**src/rtl/hist_sc_tbl_gen.sv**
```systemverilog
// rtl/hist_sc_tbl_gen.sv - CDF-to-scale-table generator, optional round-to-nearest via HIST_SC_ROUND_EN
module hist_sc_tbl_gen #(
    parameter int CDF_DEPTH = 64,
    parameter int SC_DEPTH  = 16
) (
    input  logic         clk,
    input  logic         reset,
    input  logic         enable,
    input  logic [31:0]  total_pix,
    output logic [15:0]  cdf_mem_rd_addr,
    input  logic [127:0] cdf_mem_rd_data,
    output logic [15:0]  sc_mem_wt_addr,
    output logic [127:0] sc_mem_wt_data,
    output logic         sc_mem_wt_en,
    output logic         div_sc_mem_wt_done,
    output logic         busy
);

    localparam int CW = $clog2(CDF_DEPTH);
    localparam int MW = $clog2(SC_DEPTH);

    typedef enum logic [2:0] {
        S_IDLE,
        S_MIN_RD,
        S_MIN_CHK,
        S_MAP_RD,
        S_MAP_LD,
        S_DIV,
        S_WR,
        S_DONE
    } state_t;

    state_t         r_state;
    state_t         w_next;

    logic [31:0]    r_total;
    logic [31:0]    r_cdf_min;
    logic [31:0]    r_rem;
    logic [CW-1:0]  r_w;
    logic [CW-1:0]  r_k;
    logic [MW-1:0]  r_m;
    logic [1:0]     r_j;
    logic [3:0]     r_div_cnt;
    logic [127:0]   r_word;
    logic [127:0]   r_pack;
    logic [7:0]     r_numlo;
    logic [6:0]     r_q;
    logic           r_sat;
    logic           r_zero;
    logic [15:0]    r_rd_addr;

    logic           w_min_found;
    logic [31:0]    w_min_val;
    logic [31:0]    w_entry;
    logic [31:0]    w_diff;
    logic           w_below;
    logic [31:0]    w_den;
    logic [40:0]    w_prod;
    logic [40:0]    w_num;
    logic [32:0]    w_num_hi;
    logic           w_ovf;
    logic [32:0]    w_rem_sh;
    logic           w_ge;
    logic [31:0]    w_sub;
    logic [31:0]    w_rem_nx;
    logic [7:0]     w_q_fin;
    logic [7:0]     w_byte;
    logic           w_last_div;
    logic           w_last_entry;
    logic           w_pack_full;
    logic           w_last_k;
    logic           w_last_w;
    logic [CW-1:0]  w_w_inc;
    logic [CW-1:0]  w_k_inc;

    // Lowest-index nonzero entry of the word currently on the read bus
    always_comb begin
        w_min_found = 1'b0;
        w_min_val   = 32'd0;
        for (int i = 3; i >= 0; i--) begin
            if (cdf_mem_rd_data[32*i +: 32] != 32'd0) begin
                w_min_found = 1'b1;
                w_min_val   = cdf_mem_rd_data[32*i +: 32];
            end
        end
    end

    assign w_entry  = r_word[{r_j, 5'b00000} +: 32];
    assign w_below  = (w_entry < r_cdf_min);
    assign w_diff   = w_entry - r_cdf_min;
    assign w_den    = r_total - r_cdf_min;
    assign w_prod   = ({9'd0, w_diff} << 8) - {9'd0, w_diff};

`ifdef HIST_SC_ROUND_EN
    assign w_num    = w_prod + {10'd0, w_den[31:1]};
`else
    assign w_num    = w_prod;
`endif

    // Upper bits >= den means the quotient needs more than 8 bits: saturate.
    // Otherwise the upper bits are the starting remainder for the 8 steps.
    assign w_num_hi = w_num[40:8];
    assign w_ovf    = (w_num_hi >= {1'b0, w_den});

    // One restoring step; the true difference is below den, so 32 bits suffice.
    assign w_rem_sh = {r_rem, r_numlo[7]};
    assign w_ge     = (w_rem_sh >= {1'b0, w_den});
    assign w_sub    = w_rem_sh[31:0] - w_den;
    assign w_rem_nx = w_ge ? w_sub : w_rem_sh[31:0];
    assign w_q_fin  = {r_q, w_ge};
    assign w_byte   = r_zero ? 8'h00 : (r_sat ? 8'hFF : w_q_fin);

    assign w_last_div   = (r_div_cnt == 4'd8);
    assign w_last_entry = (r_j == 2'd3);
    assign w_pack_full  = w_last_entry && (r_k[1:0] == 2'b11);
    assign w_last_k     = (r_k == CW'(CDF_DEPTH - 1));
    assign w_last_w     = (r_w == CW'(CDF_DEPTH - 1));
    assign w_w_inc      = r_w + 1'b1;
    assign w_k_inc      = r_k + 1'b1;

    // State register
    always_ff @(posedge clk or negedge reset) begin
        if (!reset) begin
            r_state <= S_IDLE;
        end else begin
            r_state <= w_next;
        end
    end

    // Next-state decode
    always_comb begin
        w_next = r_state;
        case (r_state)
            S_IDLE:    if (enable) w_next = S_MIN_RD;
            S_MIN_RD:  w_next = S_MIN_CHK;
            S_MIN_CHK: w_next = (w_min_found || w_last_w) ? S_MAP_RD : S_MIN_RD;
            S_MAP_RD:  w_next = S_MAP_LD;
            S_MAP_LD:  w_next = S_DIV;
            S_DIV: begin
                if (w_last_div && w_last_entry) begin
                    w_next = w_pack_full ? S_WR : S_MAP_RD;
                end
            end
            S_WR:      w_next = w_last_k ? S_DONE : S_MAP_RD;
            S_DONE:    w_next = S_IDLE;
            default:   w_next = S_IDLE;
        endcase
    end

    // Datapath: scan counters, CDF word latch, divider and pack register
    always_ff @(posedge clk or negedge reset) begin
        if (!reset) begin
            r_total   <= 32'd0;
            r_cdf_min <= 32'd0;
            r_rem     <= 32'd0;
            r_w       <= '0;
            r_k       <= '0;
            r_m       <= '0;
            r_j       <= 2'd0;
            r_div_cnt <= 4'd0;
            r_word    <= 128'd0;
            r_pack    <= 128'd0;
            r_numlo   <= 8'd0;
            r_q       <= 7'd0;
            r_sat     <= 1'b0;
            r_zero    <= 1'b0;
            r_rd_addr <= 16'd0;
        end else begin
            case (r_state)
                S_IDLE: begin
                    if (enable) begin
                        r_total   <= total_pix;
                        r_cdf_min <= 32'd0;
                        r_w       <= '0;
                        r_k       <= '0;
                        r_m       <= '0;
                        r_j       <= 2'd0;
                        r_div_cnt <= 4'd0;
                        r_pack    <= 128'd0;
                        r_rd_addr <= 16'd0;
                    end
                end
                S_MIN_CHK: begin
                    if (w_min_found) begin
                        r_cdf_min <= w_min_val;
                        r_rd_addr <= 16'd0;
                    end else if (w_last_w) begin
                        r_cdf_min <= 32'd0;
                        r_rd_addr <= 16'd0;
                    end else begin
                        r_w       <= w_w_inc;
                        r_rd_addr <= {{(16-CW){1'b0}}, w_w_inc};
                    end
                end
                S_MAP_LD: begin
                    r_word    <= cdf_mem_rd_data;
                    r_j       <= 2'd0;
                    r_div_cnt <= 4'd0;
                end
                S_DIV: begin
                    if (r_div_cnt == 4'd0) begin
                        r_zero    <= w_below;
                        r_sat     <= w_ovf;
                        r_rem     <= w_num_hi[31:0];
                        r_numlo   <= w_num[7:0];
                        r_q       <= 7'd0;
                        r_div_cnt <= 4'd1;
                    end else begin
                        r_rem   <= w_rem_nx;
                        r_numlo <= {r_numlo[6:0], 1'b0};
                        r_q     <= {r_q[5:0], w_ge};
                        if (w_last_div) begin
                            r_pack    <= {w_byte, r_pack[127:8]};
                            r_div_cnt <= 4'd0;
                            if (w_last_entry) begin
                                r_j <= 2'd0;
                                if (!w_pack_full) begin
                                    r_k       <= w_k_inc;
                                    r_rd_addr <= {{(16-CW){1'b0}}, w_k_inc};
                                end
                            end else begin
                                r_j <= r_j + 2'd1;
                            end
                        end else begin
                            r_div_cnt <= r_div_cnt + 4'd1;
                        end
                    end
                end
                S_WR: begin
                    r_m <= r_m + 1'b1;
                    if (!w_last_k) begin
                        r_k       <= w_k_inc;
                        r_rd_addr <= {{(16-CW){1'b0}}, w_k_inc};
                    end
                end
                default: begin
                end
            endcase
        end
    end

    assign cdf_mem_rd_addr    = r_rd_addr;
    assign sc_mem_wt_en       = (r_state == S_WR);
    assign sc_mem_wt_addr     = sc_mem_wt_en ? {{(16-MW){1'b0}}, r_m} : 16'd0;
    assign sc_mem_wt_data     = sc_mem_wt_en ? r_pack : 128'd0;
    assign div_sc_mem_wt_done = (r_state == S_DONE);
    assign busy               = (r_state != S_IDLE);

endmodule

```
**config.mk**
```make
export PLATFORM = asap7
export DESIGN_NAME = hist_sc_tbl_gen
export DESIGN_NICKNAME = d
export VERILOG_FILES = /design/src/rtl/hist_sc_tbl_gen.sv
export SDC_FILE = /design/constraint.sdc
export NUM_CORES = 1
export LEC_CHECK = 0
export BUFFER_PORTS_ARGS = -buffer_cell BUFx3_ASAP7_75t_R
export CORE_ASPECT_RATIO = 1.1
export CORE_UTILIZATION = 56
export CORNER = BC
export CTS_BUF_LIST = BUFx4_ASAP7_75t_R BUFx8_ASAP7_75t_R
export CTS_CLUSTER_DIAMETER = 20
export DETAILED_ROUTE_END_ITERATION = 8
export HOLD_SLACK_MARGIN = 8.0
export PLACE_DENSITY_LB_ADDON = 0.12
export REMOVE_ABC_BUFFERS = 1
export SYNTH_ARGS = -nofsm -noshare
export SYNTH_HDL_FRONTEND = slang
export SYNTH_SLANG_ARGS = --single-unit
```
**constraint.sdc**
```tcl
# times in ps, capacitances in fF
create_clock -name clk -period 630 [get_ports clk]
set_input_delay 126 -clock clk [delete_from_list [all_inputs] [get_ports clk]]
set_output_delay 126 -clock clk [all_outputs]
set_load 1 [all_outputs]
```
**asap7_excerpts/config.mk**
```make
# From asap7/config.mk (excerpt)
# A value set with ?= is a default, which the design's own settings replace.
export DONT_USE_CELLS          = *x1p*_ASAP7* *xp*_ASAP7*
export DONT_USE_CELLS          += SDF* ICG*
export IO_PLACER_H             ?= M4
export IO_PLACER_V             ?= M5
export MIN_ROUTING_LAYER       ?= M2
export MIN_CLK_ROUTING_LAYER   ?= M4
export MAX_ROUTING_LAYER       ?= M7
```
**asap7_excerpts/tech.lef**
```lef
# From asap7/lef/asap7_tech_1x_201209.lef (excerpt)
LAYER M1
  TYPE ROUTING ;
  DIRECTION VERTICAL ;
  PITCH 0.036 ;
  WIDTH 0.018 ;
END M1
LAYER M2
  TYPE ROUTING ;
  DIRECTION HORIZONTAL ;
  WIDTH 0.018 ;
  PITCH 0.045 0.036 ;
END M2
LAYER M3
  TYPE ROUTING ;
  DIRECTION VERTICAL ;
  PITCH 0.036 ;
  WIDTH 0.018 ;
END M3
LAYER M4
  TYPE ROUTING ;
  DIRECTION HORIZONTAL ;
  PITCH 0.048 ;
  WIDTH 0.024 ;
END M4
LAYER M5
  TYPE ROUTING ;
  DIRECTION VERTICAL ;
  PITCH 0.048 ;
  WIDTH 0.024 ;
END M5
LAYER M6
  TYPE ROUTING ;
  DIRECTION HORIZONTAL ;
  PITCH 0.064 ;
  WIDTH 0.032 ;
END M6
LAYER M7
  TYPE ROUTING ;
  DIRECTION VERTICAL ;
  PITCH 0.064 ;
  WIDTH 0.032 ;
  TYPE ROUTING ;
  DIRECTION VERTICAL ;
END M7
# From asap7/lef/asap7sc7p5t_28_R_1x_220121a.lef (excerpt)
SITE asap7sc7p5t
  CLASS CORE ;
  SIZE 0.054 BY 0.270 ;
END asap7sc7p5t
```
**asap7_excerpts/setRC.tcl**
```tcl
# From asap7/setRC.tcl (excerpt)
# Resistance in kohm and capacitance in fF, per um of wire. Final timing uses extracted values instead.
set_layer_rc -layer M2 -resistance 4.62311E-02 -capacitance 1.84542E-01
set_layer_rc -layer M3 -resistance 3.63251E-02 -capacitance 1.53955E-01
set_layer_rc -layer M4 -resistance 2.03083E-02 -capacitance 1.89434E-01
set_layer_rc -layer M5 -resistance 1.93005E-02 -capacitance 1.71593E-01
set_layer_rc -layer M6 -resistance 1.18619E-02 -capacitance 1.76146E-01
set_layer_rc -layer M7 -resistance 1.25311E-02 -capacitance 1.47030E-01
set_wire_rc -signal -resistance 3.23151E-02 -capacitance 1.73323E-01
set_wire_rc -clock -resistance 5.13971E-02 -capacitance 1.44549E-01
```
**asap7_excerpts/cells.lib**
```liberty
/* Parts of the Liberty data used for synthesis and timing (excerpt, values as in the source).
   Cells: for some kinds of gate, the type with the most total area after synthesis of the first
   run. Some cells of the worst setup path after layout of the first run are included. Delay tables
   are given for some arcs of that path, cut to the rows and columns near its slews and loads. Of an
   arc's conditions, only those that set its delay on the path are kept. All files have the units
   and conditions of the first. Everything else is left out. */
/* asap7/lib/NLDM/asap7sc7p5t_AO_RVT_FF_nldm_211120.lib.gz */
library (asap7sc7p5t_AO_RVT_FF_nldm_211120) {
  delay_model : table_lookup;
  capacitive_load_unit (1,ff);
  leakage_power_unit : "1pW";
  time_unit : "1ps";
  voltage_unit : "1V";
  input_threshold_pct_fall : 50;
  input_threshold_pct_rise : 50;
  nom_temperature : 0;
  nom_voltage : 0.77;
  output_threshold_pct_fall : 50;
  output_threshold_pct_rise : 50;
  slew_lower_threshold_pct_fall : 10;
  slew_lower_threshold_pct_rise : 10;
  slew_upper_threshold_pct_fall : 90;
  slew_upper_threshold_pct_rise : 90;
  operating_conditions (PVT_0P77V_0C) {
    process : 1;
    temperature : 0;
    voltage : 0.77;
  }
  lu_table_template (delay_template_7x7_x1) {
    variable_1 : input_net_transition;
    variable_2 : total_output_net_capacitance;
  }
  cell (AO21x1_ASAP7_75t_R) {
    area : 0.08748;
    leakage_power () {
      value : 82.0151;
    }
    pin (Y) {
      direction : output;
      function : "(A1 * A2) + (B)";
    }
    pin (A1) {
      direction : input;
      capacitance : 0.620008;
    }
    pin (A2) {
      direction : input;
      capacitance : 0.634173;
    }
    pin (B) {
      direction : input;
      capacitance : 0.634463;
    }
  }
  cell (AO22x1_ASAP7_75t_R) {
    area : 0.13122;
    pin (Y) {
      direction : output;
      function : "(A1 * A2) + (B1 * B2)";
      timing () {
        related_pin : "B1";
        timing_sense : positive_unate;
        timing_type : combinational;
        when : "(!A1 * A2 * B2)";
        cell_rise (delay_template_7x7_x1) {
          index_1 ("5, 10, 20");
          index_2 ("0.72, 1.44");
          values ( \
            "15.0232, 17.5319", \
            "15.9356, 18.4395", \
            "17.6318, 20.1518" \
          );
        }
      }
    }
    pin (A1) {
      direction : input;
      capacitance : 0.415121;
    }
    pin (A2) {
      direction : input;
      capacitance : 0.451093;
    }
    pin (B1) {
      direction : input;
      capacitance : 0.439486;
    }
    pin (B2) {
      direction : input;
      capacitance : 0.466129;
    }
  }
}
/* asap7/lib/NLDM/asap7sc7p5t_SIMPLE_RVT_FF_nldm_211120.lib.gz */
library (asap7sc7p5t_SIMPLE_RVT_FF_nldm_250407) {
  lu_table_template (delay_template_7x7) {
    variable_1 : input_net_transition;
    variable_2 : total_output_net_capacitance;
  }
  cell (AND4x1_ASAP7_75t_R) {
    area : 0.10206;
    pin (Y) {
      direction : output;
      function : "(A * B * C * D)";
      timing () {
        related_pin : "A";
        timing_sense : positive_unate;
        timing_type : combinational;
        cell_rise (delay_template_7x7) {
          index_1 ("10, 20");
          index_2 ("0.72, 1.44, 2.88");
          values ( \
            "20.1919, 23.0759, 27.9072", \
            "22.7831, 25.654, 30.4707" \
          );
        }
      }
    }
    pin (A) {
      direction : input;
      capacitance : 0.65759;
    }
    pin (B) {
      direction : input;
      capacitance : 0.613859;
    }
    pin (C) {
      direction : input;
      capacitance : 0.612111;
    }
    pin (D) {
      direction : input;
      capacitance : 0.630056;
    }
  }
  cell (NOR2x1_ASAP7_75t_R) {
    area : 0.08748;
    cell_leakage_power : 45.8729;
    leakage_power () {
      value : 45.8729;
    }
    pin (Y) {
      direction : output;
      function : "(!A * !B)";
    }
    pin (A) {
      direction : input;
      capacitance : 1.08944;
    }
    pin (B) {
      direction : input;
      capacitance : 1.10419;
    }
  }
  cell (NOR3x1_ASAP7_75t_R) {
    area : 0.16038;
    pin (Y) {
      direction : output;
      function : "(!A * !B * !C)";
      timing () {
        related_pin : "C";
        timing_sense : negative_unate;
        timing_type : combinational;
        cell_fall (delay_template_7x7) {
          index_1 ("10, 20");
          index_2 ("0.72, 1.44");
          values ( \
            "10.9553, 12.8397", \
            "13.9144, 15.9371" \
          );
        }
      }
    }
    pin (A) {
      direction : input;
      capacitance : 1.43523;
    }
    pin (B) {
      direction : input;
      capacitance : 1.39649;
    }
    pin (C) {
      direction : input;
      capacitance : 1.3572;
    }
  }
  cell (OR4x1_ASAP7_75t_R) {
    area : 0.10206;
    pin (Y) {
      direction : output;
      function : "(A) + (B) + (C) + (D)";
      timing () {
        related_pin : "A";
        timing_sense : positive_unate;
        timing_type : combinational;
        cell_fall (delay_template_7x7) {
          index_1 ("5, 10, 20");
          index_2 ("0.72, 1.44, 2.88");
          values ( \
            "21.6998, 24.5747, 29.284", \
            "22.7491, 25.6279, 30.3266", \
            "25.4538, 28.3186, 33.0125" \
          );
        }
      }
    }
    pin (A) {
      direction : input;
      capacitance : 0.65693;
    }
    pin (B) {
      direction : input;
      capacitance : 0.613645;
    }
    pin (C) {
      direction : input;
      capacitance : 0.612334;
    }
    pin (D) {
      direction : input;
      capacitance : 0.630443;
    }
  }
  cell (XNOR2x2_ASAP7_75t_R) {
    area : 0.16038;
    cell_leakage_power : 154.365;
    leakage_power () {
      value : 154.365;
    }
    pin (Y) {
      direction : output;
      function : "(A * B) + (!A * !B)";
    }
    pin (A) {
      direction : input;
      capacitance : 1.08224;
    }
    pin (B) {
      direction : input;
      capacitance : 1.01434;
    }
  }
}
/* asap7/lib/NLDM/asap7sc7p5t_SEQ_RVT_FF_nldm_220123.lib */
library (asap7sc7p5t_SEQ_RVT_FF_nldm_220123) {
  lu_table_template (delay_template_7x7) {
    variable_1 : input_net_transition;
    variable_2 : total_output_net_capacitance;
  }
  cell (DFFASRHQNx1_ASAP7_75t_R) {
    area : 0.37908;
    leakage_power () {
      value : 190.671;
    }
    pin (QN) {
      direction : output;
      function : "IQN";
      timing () {
        related_pin : "CLK";
        timing_sense : non_unate;
        timing_type : rising_edge;
        cell_fall (delay_template_7x7) {
          index_1 ("10, 20");
          index_2 ("1.44, 2.88");
          values ( \
            "41.9779, 48.2945", \
            "44.7739, 51.0991" \
          );
        }
      }
    }
    pin (CLK) {
      direction : input;
      capacitance : 0.503152;
    }
    pin (D) {
      direction : input;
      capacitance : 0.623429;
    }
    pin (RESETN) {
      direction : input;
      capacitance : 0.802909;
    }
    pin (SETN) {
      direction : input;
      capacitance : 1.16446;
    }
    ff (IQN,IQNN) {
      clear : "!SETN";
      clocked_on : "CLK";
      next_state : "!D";
      preset : "!RESETN";
    }
  }
}
```
[Cells and area after synthesis of the first run, for the excerpt's cell types]
Cells by type
  DFFASRHQNx1: count 400, area 151.632 um^2
  AO21x1: count 497, area 43.478 um^2
  NOR2x1: count 332, area 29.043 um^2
  XNOR2x2: count 178, area 28.548 um^2
  AND4x1: count 51, area 5.205 um^2
  OR4x1: count 51, area 5.205 um^2
  AO22x1: count 25, area 3.280 um^2
  NOR3x1: count 16, area 2.566 um^2
  other types (52): count 1953, area 202.604 um^2
  total: count 3503, area 471.561 um^2

[Slew, load and delay along the final worst setup path of the first run]
With extracted wires. A load is pins plus wire; the timer also models wire resistance, so a delay can differ from the table's value at that load.
Launch
  path type: reg-to-reg
  clock arrival at the launching flip-flop: 70.3 ps
Arcs
  DFFASRHQNx1: arc CLK->QN, transitions rise->fall, input wire delay 0.0 ps, slew at the input 12.3 ps, output load 2.20 fF, arc delay 45.9 ps
  BUFx6f: arc A->Y, transitions fall->fall, input wire delay 0.1 ps, slew at the input 23.8 ps, output load 4.99 fF, arc delay 18.4 ps
  BUFx3: arc A->Y, transitions fall->fall, input wire delay 0.3 ps, slew at the input 8.4 ps, output load 3.97 fF, arc delay 15.8 ps
  BUFx6f: arc A->Y, transitions fall->fall, input wire delay 0.1 ps, slew at the input 10.2 ps, output load 36.59 fF, arc delay 22.6 ps
  BUFx6f: arc A->Y, transitions fall->fall, input wire delay 13.6 ps, slew at the input 55.6 ps, output load 48.89 fF, arc delay 31.2 ps
  OA211x2: arc A2->Y, transitions fall->fall, input wire delay 31.0 ps, slew at the input 104.6 ps, output load 0.70 fF, arc delay 42.9 ps
  AO21x1: arc B->Y, transitions fall->fall, input wire delay 0.1 ps, slew at the input 11.0 ps, output load 2.44 fF, arc delay 21.0 ps
  XOR2x2: arc B->Y, transitions fall->rise, input wire delay 0.4 ps, slew at the input 17.1 ps, output load 3.49 fF, arc delay 30.9 ps
  BUFx6f: arc A->Y, transitions rise->rise, input wire delay 0.2 ps, slew at the input 16.3 ps, output load 5.10 fF, arc delay 15.2 ps
  AND4x1: arc C->Y, transitions rise->rise, input wire delay 1.4 ps, slew at the input 10.1 ps, output load 1.59 fF, arc delay 25.3 ps
  AND2x2: arc A->Y, transitions rise->rise, input wire delay 0.1 ps, slew at the input 16.1 ps, output load 3.41 fF, arc delay 19.8 ps
  NOR3x1: arc C->Y, transitions rise->fall, input wire delay 0.6 ps, slew at the input 14.8 ps, output load 0.62 fF, arc delay 12.1 ps
  AO221x1: arc C->Y, transitions fall->fall, input wire delay 0.0 ps, slew at the input 14.1 ps, output load 0.80 fF, arc delay 23.3 ps
  OR4x1: arc A->Y, transitions fall->fall, input wire delay 0.1 ps, slew at the input 9.3 ps, output load 2.25 fF, arc delay 28.0 ps
  XNOR2x2: arc B->Y, transitions fall->rise, input wire delay 0.3 ps, slew at the input 18.3 ps, output load 4.04 fF, arc delay 27.5 ps
  AND4x1: arc A->Y, transitions rise->rise, input wire delay 0.8 ps, slew at the input 17.4 ps, output load 1.64 fF, arc delay 25.6 ps
  AND5x1: arc E->Y, transitions rise->rise, input wire delay 0.2 ps, slew at the input 16.1 ps, output load 1.81 fF, arc delay 33.5 ps
  AND2x2: arc B->Y, transitions rise->rise, input wire delay 0.2 ps, slew at the input 18.4 ps, output load 0.49 fF, arc delay 16.6 ps
  AO22x1: arc B1->Y, transitions rise->rise, input wire delay 0.0 ps, slew at the input 5.9 ps, output load 1.26 fF, arc delay 17.0 ps
  AOI21x1: arc B->Y, transitions rise->fall, input wire delay 0.0 ps, slew at the input 12.2 ps, output load 2.76 fF, arc delay 11.0 ps
  XOR2x2: arc B->Y, transitions fall->rise, input wire delay 0.5 ps, slew at the input 18.3 ps, output load 0.92 fF, arc delay 26.9 ps
  AND3x1: arc C->Y, transitions rise->rise, input wire delay 0.1 ps, slew at the input 7.6 ps, output load 1.58 fF, arc delay 20.5 ps
  AND5x1: arc A->Y, transitions rise->rise, input wire delay 0.2 ps, slew at the input 14.1 ps, output load 0.77 fF, arc delay 27.1 ps
  AO21x1: arc A2->Y, transitions rise->rise, input wire delay 0.1 ps, slew at the input 12.4 ps, output load 1.28 fF, arc delay 16.0 ps
  OA31x2: arc A3->Y, transitions rise->rise, input wire delay 0.1 ps, slew at the input 11.0 ps, output load 0.74 fF, arc delay 18.6 ps
End of the path
  arrival time: 713.5 ps
  required time: 682.7 ps
  slack: -30.8 ps

==> impl_metrics.yaml, run 1 <==
logic_synthesis:
  synth_cell_types: 60
  synthCells: 3503
  synth-adder-area-share_pct: 2.15
  synth_compound_area_share_pct: 28.9
  ys_seq_area_share_pct: 32.2
  synthSimpleGateAreaFrac_pct: 22.8
  syn_avg_cell_area_um2: 0.135
  syn_area_um2: 472
  synth_xor_area_share_pct: 7.70
  ys.warnings.count: 1
  ys_seq_elements: 400
  async_flop_share_pct: 100
  synth_comb_area_leader: "compound AO/OA/AOI/OAI gates"
  synth-main-ff-cell: "DFFASRHQNx1"
clock_network:
  htreeDepth: 2
  cts.path.max_buffers: 3
  numCtsBuffers: 47
  cts_tree: "built"
  cts.sink_count: 400
  clkLatencyLatePin_ps: 72
  root_buffer: "BUFx8"
  path_clk_slew_ps: 12
critical_path:
  path_delay_family: "simple AND/OR/NAND/NOR gates"
  cp.arrival_ps: 714
  critPathBufInv: 5
  cp-start-kind: "register"
  cp-end-kind: "register"
  crit_required_ps: 683
  cp_max_fo: 52
  path_cells: "BUFx6f, BUFx3, BUFx6f, BUFx6f, OA211x2, AO21x1, XOR2x2, BUFx6f, AND4x1, AND2x2, NOR3x1, AO221x1, OR4x1, XNOR2x2, AND4x1, AND5x1, AND2x2, AO22x1, AOI21x1, XOR2x2, AND3x1, AND5x1, AO21x1, OA31x2"
  slowest_delay_ps: 46
  slowest_stage: "DFFASRHQNx1"
  cp_common_cell: "BUFx6f"
  critPathKind: "reg2reg"
grt:
  grt_usage_pct: 13.8
  grt_pass1_wl_um: 17300
  grt_max_degree: 95
  grt_pass1_vias: 32600
  grt_overflow_total: 0
  use_m4_pct: 2.57
  grtUsagem3_pct: 28.5
  grt_busiest_layer: "M2"
  grt_use_m2_pct: 33.2
place:
  dp_hpwl_um: 8900
  port_buffers: 303
  gp_congestion: 0.617
  place_area_um2: 542
  place_ws_ps: -16.6
  place_inst: 4672
detailed_routing:
  ant_nets: 0
  wl_per_cell_um: 2.38
  firstDrtPassIters: 4
  vias_per_cell: 7.73
  drcViolationCount: 0
  routed-via-count: 36900
  drtIter0Drc: 988
  wirelength_um: 11400
final_layout:
  fin_nets: 4627
  area_growth_pct: 18.3
  drive_gt1_share_pct: 37.1
  finalNonFillerCells: 4771
  antenna_cells: 0
  final_common_cell: "BUFx3"
  layout_common_cells: "682 x BUFx3, 496 x AO21x1, 400 x DFFASRHQNx1, 400 x TIEHIx1, 324 x NOR2x1"
  fin_area_um2: 558
  fillers: 4715
sta:
  max_slew.worst_pin.slew_ps: 229
  setup_viol: 12
  fmax_mhz: 1510
  slew_violations: 0
  worst_slack_ps: -30.8
  tns_ps: -66.4
  slew_headroom_pct: 28.4
  fin_skew_ps: 7.22
  rsz0062_at_grt: "yes"
  period_needed_ps: 661
  hold_viol: 0
  min_period_over_period_pct: 105
  whs_ps: 38.5
job:
  maxCapViolations: 0
die:
  ios: 326
  die-height_um: 32.4
  core_um2: 834
  rows: 112
  fp.dieArea_um2: 962
  initial_core_util_pct: 56.5
  die_width_um: 29.7
power:
  vdd_drop_max_uv: 3130
  p_leak_nw: 341
  power.density_mw_per_mm2: 7120
hold_path:
  hold_class: "reg2reg"
outcome:
  outcome: "complete, but fails checks"
  violations: "negative setup slack"
## through the flow
stage | utilization, % | total power [mW]
after floorplan | - | 2.58
after global placement | 65.0 | 3.02
after detailed placement | 65.0 | 3.03
after CTS | 66.5 | 3.86
after global routing | 66.8 | 4.08
final | 66.8 | 3.97
## flip-flops by register name, summed over array words and instances (netlist names), 2 cells and up
| name | count |
|---|---|
| cdf_mem_rd_addr | 6 |
| r_cdf_min | 32 |
| r_div_cnt | 4 |
| r_j | 2 |
| r_k | 6 |
| r_m | 4 |
| r_numlo | 8 |
| r_pack | 128 |
| r_q | 7 |
| r_rem | 32 |
| r_state | 3 |
| r_total | 32 |
| r_w | 6 |
| r_word | 128 |
## kinds of logic (layout without fill, tap and decap cells)
| kind of cell | Yosys count | after routing |
|---|---|---|
| AOI/OAI and AO/OA | 1167 | 1167 |
| xor gates and xnor gates | 226 | 226 |
| adders and majority gates | 74 | 74 |
| buffers and inverters | 464 | 1031 |
| DFF | 400 | 400 |
| other | 2 | 422 |
| and+or+nand+nor | 1170 | 1170 |
## path summary, 6_finish.rpt
| kind | from | to | slack, ps | depth (start not counted) |
|---|---|---|---|---|
| hold reg to reg | r_q[6]$_DFFE_PN0P_ | r_q[6]$_DFFE_PN0P_ | 39 | 1 |
| setup reg to reg | r_j[0]$_DFFE_PN0P_ | r_sat$_DFFE_PN0P_ | -31 | 24 |
| max in group asynchronous | reset | r_word[92]$_DFFE_PN0P_ | 391 | 2 |
| setup / recovery | r_j[0]$_DFFE_PN0P_ | r_sat$_DFFE_PN0P_ | -31 | 24 |
| hold / removal | r_q[6]$_DFFE_PN0P_ | r_q[6]$_DFFE_PN0P_ | 39 | 1 |
| min in group asynchronous | reset | r_pack[3]$_DFFE_PN0P_ | 54 | 1 |
## synth_stat cells, types with 25 or more instances
master	instances	share of area (%)
AND4x1	51	1.1
OA21x2	113	2.4
NAND2x1	173	3.2
OAI21x1	63	1.6
OA211x2	94	2.3
AND2x2	164	3.0
AO221x1	34	1.1
OR3x1	128	2.4
XOR2x2	45	1.5
AND3x1	120	2.2
OR4x1	51	1.1
OAI22x1	140	4.3
AO22x1	25	0.70
OR2x2	71	1.3
AOI21x1	56	1.4
DFFASRHQNx1	400	32
MAJx2	68	1.9
BUFx2	195	3.0
XNOR2x2	178	6.1
AO21x1	497	9.2
INVx1	224	2.1
NOR2x1	332	6.2
## metal layers
layer / vias up / wire [µm]
M6: 0 / 0
M3: 2316 / 5640
M4: 287 / 1170
M2: 20400 / 4210
M5: 0 / 361
M7: - / 0
M1: 13900 / -
## what timing repair did
| item | 4_1_cts | 5_1_grt |
|---|---|---|
| endpoints found under the setup margin | 1 | 22 |
| pin swaps | 21 | 24 |
| hold buffers | 0 | 0 |
| setup buffers | 1 | 15 |
| gates cloned | 1 | 1 |
| resized for setup | 0 | 37 |
## power breakdown
part | internal (mW) | leakage [nW] | total [mW] | switching (mW)
Combinational | 1.19 | 283 | 2.06 | 0.872
Clock | 0.465 | 10.4 | 0.830 | 0.365
Sequential | 0.916 | 47.7 | 1.07 | 0.159
Total | 2.57 | 341 | 3.97 | 1.40
## layout make-up
cell class	instances	area, µm²	share of cell area (%)
clock buffer	69	11.3	2.02
tie	422	18.5	3.31
multi-input combinational	2637	291	52.2
clock inverter	12	1.22	0.220
inverter	228	10.1	1.81
timing repair buffer	722	65.7	11.8
sequential	400	152	27.2
tap	281	8.19	1.47
Note: power is estimated with default switching activity, not from simulation.
==> run 2, diff against run 1 <==
- SETUP_SLACK_MARGIN: default -> 40.0
==> impl_metrics.yaml, run 2 (synthesized netlist as in run 1, its figures left out) <==
outcome:
  outcome: "complete, but fails checks"
  violations: "negative setup slack"
final_layout:
  fin_nets: 4630
  fin_util_pct: 67.0
  antenna_cells: 0
  final_common_cell: "BUFx3"
  area_growth_pct: 18.5
  layout_common_cells: "680 x BUFx3, 495 x AO21x1, 400 x DFFASRHQNx1, 400 x TIEHIx1, 315 x NOR2x1"
  drive_gt1_share_pct: 37.4
  top_regs: "r_pack: 128 flops, r_word: 128 flops"
critical_path:
  worstReg2RegStart: "r_j[0]$_DFFE_PN0P_"
  r2r_cells: 25
  cp.arrival_ps: 712
  cp_max_fo: 52
  crit_required_ps: 682
  cp-start-kind: "register"
  r2r_slack_ps: -30
  r2r-end: "r_sat$_DFFE_PN0P_"
  cp-end-kind: "register"
  critPathKind: "reg2reg"
sta:
  period_needed_ps: 660
  worst_slack_ps: -29.7
  hold_viol: 0
  slew_violations: 0
  max_slew.worst_pin.slew_ps: 220
  min_period_over_period_pct: 105
  fmax_mhz: 1520
  slew_headroom_pct: 31.4
  fin_skew_ps: 8.07
  setup_viol: 1
  rsz0062_at_grt: "yes"
detailed_routing:
  firstDrtPassIters: 5
  wirelength_um: 11400
  drtIter0Drc: 999
  routed-via-count: 36900
  wl_per_cell_um: 2.39
  ant_nets: 0
  drcViolationCount: 0
  vias_per_cell: 7.74
hold_path:
  whs_endpoint: "r_q[6]$_DFFE_PN0P_"
  hold_class: "reg2reg"
  min_from: "r_q[6]$_DFFE_PN0P_"
  hold_depth: 1
grt:
  grt_busiest_layer: "M2"
  grt_overflow_total: 0
  use_m4_pct: 2.57
  grt_pass1_wl_um: 17400
  grt_max_degree: 95
  grt_use_m2_pct: 33.3
  grtUsagem3_pct: 28.7
  grt_pass1_vias: 32700
  grt_usage_pct: 13.8
power:
  power.density_mw_per_mm2: 7140
  finalPower_mw: 3.99
  p_leak_nw: 342
  vdd_drop_max_uv: 3330
clock_network:
  htreeDepth: 2
  path_clk_slew_ps: 13
  root_buffer: "BUFx8"
  hold_buffers: 0
  cts.path.max_buffers: 3
  cts.sink_count: 400
  cts_tree: "built"
  clkLatencyLatePin_ps: 72
  numCtsBuffers: 47
die:
  die-height_um: 32.4
  fp.dieArea_um2: 962
  core_um2: 834
  rows: 112
  die_width_um: 29.7
  ios: 326
  initial_core_util_pct: 56.5
job:
  maxCapViolations: 0
place:
  port_buffers: 303
  gp_congestion: 0.617
  dp_hpwl_um: 8900
run 2: changes by cell type in the layout (fill, tap and decap cells not counted), sizes merged:
cell  before  now
BUF      791  794
run 2: what timing repair did:
action / in CTS / in global routing
resized for setup: 45 / 15
setup endpoints to repair: 34 / 35
gates cloned: 3 / 0
pin swaps: 62 / 28
setup buffers: 10 / 8
run 2: critical path, stage by stage (launching register included):
cell and delay, ps:
DFFASRHQNx1 46, BUFx6f 18, BUFx3 16, BUFx6f 22, BUFx6f 29, AND2x2 30
AO21x1 23, AOI22x1 18, AND4x2 31, AND2x2 17, AND3x1 25, BUFx3 19
AO211x2 20, OA211x2 26, XOR2x2 29, NAND3x1 21, OR3x1 16, AO21x1 15
AND3x2 29, OA21x2 20, XNOR2x2 26, XNOR2x2 21, AND4x2 24, AO221x1 18
OA21x2 16, OA31x2 20
run 2: area by class of cell:
| cell class | instances | area (µm²) |
|---|---|---|
| Fill cell | 4711 | 276 |
| Tap cell | 281 | 8.19 |
| Inverter | 228 | 10.1 |
| Clock inverter | 12 | 1.22 |
| Tie cell | 422 | 18.5 |
| Timing Repair Buffer | 725 | 66.0 |
| Sequential cell | 400 | 152 |
| Multi-Input combinational cell | 2637 | 292 |
| Clock buffer | 69 | 11.3 |
run 2: worst max path at each step:
stage	from	endpoint	slack, ps
after detailed placement	r_j[0]$_DFFE_PN0P_	r_sat$_DFFE_PN0P_	-17
after CTS	r_j[0]$_DFFE_PN0P_	r_sat$_DFFE_PN0P_	-19
after floorplan	r_j[0]$_DFFE_PN0P_	r_sat$_DFFE_PN0P_	-354
after global routing	r_j[0]$_DFFE_PN0P_	r_sat$_DFFE_PN0P_	-39
after global placement	r_j[0]$_DFFE_PN0P_	r_sat$_DFFE_PN0P_	-13
final	r_j[0]$_DFFE_PN0P_	r_sat$_DFFE_PN0P_	-30
run 2: where the power goes:
part           switching, mW  internal [mW]  total (mW)
Sequential             0.160          0.916        1.08
Clock                  0.365          0.465       0.830
Combinational          0.885           1.20        2.08
run 2: metrics by stage:
stage | TNS (ps) | cell area [µm²] | cells | worst slack, ps | hold slack [ps]
5_1_grt | -85.2 | 559 | 4774 | -38.5 | 39.5
4_1_cts | -19.5 | 557 | 4766 | -19.5 | 38.3
2_1_floorplan | -33588 | 470 | 3687 | -354 | 36.2
6_report | -29.7 | 559 | 4774 | -29.7 | 38.5
3_5_place_dp | -16.6 | 542 | 4672 | -16.6 | 38.0
3_3_place_gp | -13.4 | 542 | 4672 | -13.4 | 37.3
run 2: routing by layer:
layer  wire length, µm  part of all wire (%)  vias to the layer above
M1                   -                     -                    13900
M2                4230                    37                    20500
M3                5650                    50                     2327
M4                1160                    10                      259
M5                 350                   3.1                        0
M6                   0                     0                        0
M7                   0                     0                        -
==> run 3, diff against run 2 <==
- ABC_AREA: default -> 1
- CORE_MARGIN: default -> 1
==> impl_metrics.yaml, run 3 <==
logic_synthesis:
  synth_top_cell_by_area: "DFFASRHQNx1"
  syn_avg_cell_area_um2: 0.122
  ys_seq_area_share_pct: 29.1
  synth-main-ff-cell: "DFFASRHQNx1"
  synthCells: 4276
  async_flop_share_pct: 100
  ys_seq_elements: 400
  syn_area_um2: 521
  ys.warnings.count: 1
  synth_commonest_cells: "631 x INVx1, 473 x NAND2x1, 467 x NOR2x1"
  yosysMostFrequentCell: "INVx1"
  synth_top_area_share_pct: 29.1
  synth_area_leaders: "DFFASRHQNx1 29%, OAI21x1 9.1%, NAND2x1 7.9%"
  synth_cell_types: 45
sta:
  hold_viol: 0
  min_period_over_period_pct: 93.4
  setup_viol: 0
  slew_headroom_pct: -2.82
  fmax_mhz: 1700
  slew_violations: 20
  fin_skew_ps: 6.18
  max_slew.worst_pin.slew_ps: 329
  rsz0062_at_grt: "yes"
  period_needed_ps: 588
grt:
  grt_pass1_vias: 35300
  grt_pass1_wl_um: 19300
  grt_max_degree: 128
  grt_overflow_total: 0
  grt_usage_pct: 14.2
detailed_routing:
  vias_per_cell: 7.66
  wl_per_cell_um: 2.43
  drtIter0Drc: 957
  drcViolationCount: 0
  firstDrtPassIters: 4
  ant_nets: 0
  wirelength_um: 12800
  routed-via-count: 40300
critical_path:
  cp-start-kind: "register"
  cp.arrival_ps: 642
  path_depth: 30
  slowest_delay_ps: 43
  cp_max_fo: 42
  worstReg2RegStart: "r_j[0]$_DFFE_PN0P_"
  crit_required_ps: 684
  slowest_stage: "DFFASRHQNx1"
  r2r_cells: 30
  critPathKind: "reg2reg"
  cp-end-kind: "register"
  r2r-end: "r_sat$_DFFE_PN0P_"
  r2r_slack_ps: 42
  cp_common_cell: "NOR2x1"
  critPathBufInv: 6
  path_delay_family: "simple AND/OR/NAND/NOR gates"
place:
  gp_congestion: 0.667
  port_buffers: 303
  dp_hpwl_um: 10200
die:
  ios: 326
  rows: 118
  die-height_um: 34.0
  die_width_um: 31.1
  fp.dieArea_mm2: 0.00106
  core_um2: 926
  initial_core_util_pct: 56.3
hold_path:
  min_from: "r_q[6]$_DFFE_PN0P_"
  hold_depth: 1
  whs_endpoint: "r_q[6]$_DFFE_PN0P_"
  hold_class: "reg2reg"
final_layout:
  top_regs: "r_pack: 128 flops, r_word: 128 flops"
  fin_util_pct: 62.7
  drive_gt1_share_pct: 17.6
  fin_nets: 5095
  layout_common_cells: "628 x INVx1, 460 x NOR2x1, 454 x NAND2x1"
  antenna_cells: 0
  area_growth_pct: 11.4
  final_common_cell: "INVx1"
clock_network:
  clkLatencyLatePin_ps: 71
  numCtsBuffers: 48
  hold_buffers: 0
  htreeDepth: 2
  path_clk_slew_ps: 13
  cts.sink_count: 400
  cts_tree: "built"
  cts.path.max_buffers: 3
  root_buffer: "BUFx8"
job:
  maxCapViolations: 0
outcome:
  outcome: "complete, but fails checks"
  violations: "max-slew violations"
run 3: cell count changes after synthesis, moves of 126 or more:
cell / previous run / this run
NOR2x1: 332 / 467
XNOR2x2: 178 / 48
OAI21x1: 63 / 406
AOI21x1: 56 / 350
INVx1: 224 / 631
AO21x1: 497 / 303
AND3x1: 120 / 267
NAND2x1: 173 / 473
OR3x1: 128 / 2
run 3: through the flow:
step / cells / setup TNS, ps / hold WS [ps] / area [µm²] / setup WS (ps)
detailed placement: 5136 / 0 / 41.1 / 562 / 26.7
finish: 5261 / 0 / 42.1 / 580 / 41.6
CTS: 5229 / 0 / 41.1 / 576 / 40.3
global route: 5261 / 0 / 42.9 / 580 / 28.4
floorplan: 4487 / -136077 / 38.6 / 521 / -468
global placement: 5136 / 0 / 41.6 / 562 / 37.3
run 3: cells by family after synthesis:
logic type	Yosys count	share of synthesized area, %
and+or+nand+nor	1473	26.9
other	2	0.0168
DFF	400	29.1
AOI/OAI and AO/OA	1374	29.8
xor gates and xnor gates	143	4.40
adders and majority gates	31	0.864
buffers and inverters	853	8.92
run 3: cell type report:
type,instances,area (µm²)
inverter,644,28.5
timing repair buffer,389,35.9
multi-input combinational,3021,325
clock inverter,18,1.33
fill,5396,345
tap,296,8.63
tie,422,18.5
sequential,400,152
clock buffer,71,11.5
run 3: per-layer routing:
metal,wire (µm),up-vias,GRT usage [%]
M2,4830,22300,35.5
M3,6240,2595,28.8
M1,-,15100,-
M7,4,-,0.0421
M6,1,2,0.00583
M4,1380,298,3.07
M5,295,2,2.18
run 3: worst max-delay path by stage:
stage,from,end
2_1_floorplan,r_state[2]$_DFFE_PN0P_,r_word[0]$_DFFE_PN0P_
3_3_place_gp,r_j[0]$_DFFE_PN0P_,r_sat$_DFFE_PN0P_
3_5_place_dp,r_j[0]$_DFFE_PN0P_,r_sat$_DFFE_PN0P_
6_report,r_j[0]$_DFFE_PN0P_,r_sat$_DFFE_PN0P_
5_1_grt,r_j[0]$_DFFE_PN0P_,r_sat$_DFFE_PN0P_
4_1_cts,r_j[0]$_DFFE_PN0P_,r_sat$_DFFE_PN0P_
run 3: what timing repair did:
action | in CTS | in global routing
gates resized for setup | 0 | 28
endpoints found under the setup margin | 28 | 28
cloned | 0 | 0
pin swaps | 1 | 18
setup buffers | 4 | 31
Power of run 3 is left out: the tool's default activity adds up to more than one toggle a clock period on the data nets, which glitch-free logic cannot reach.
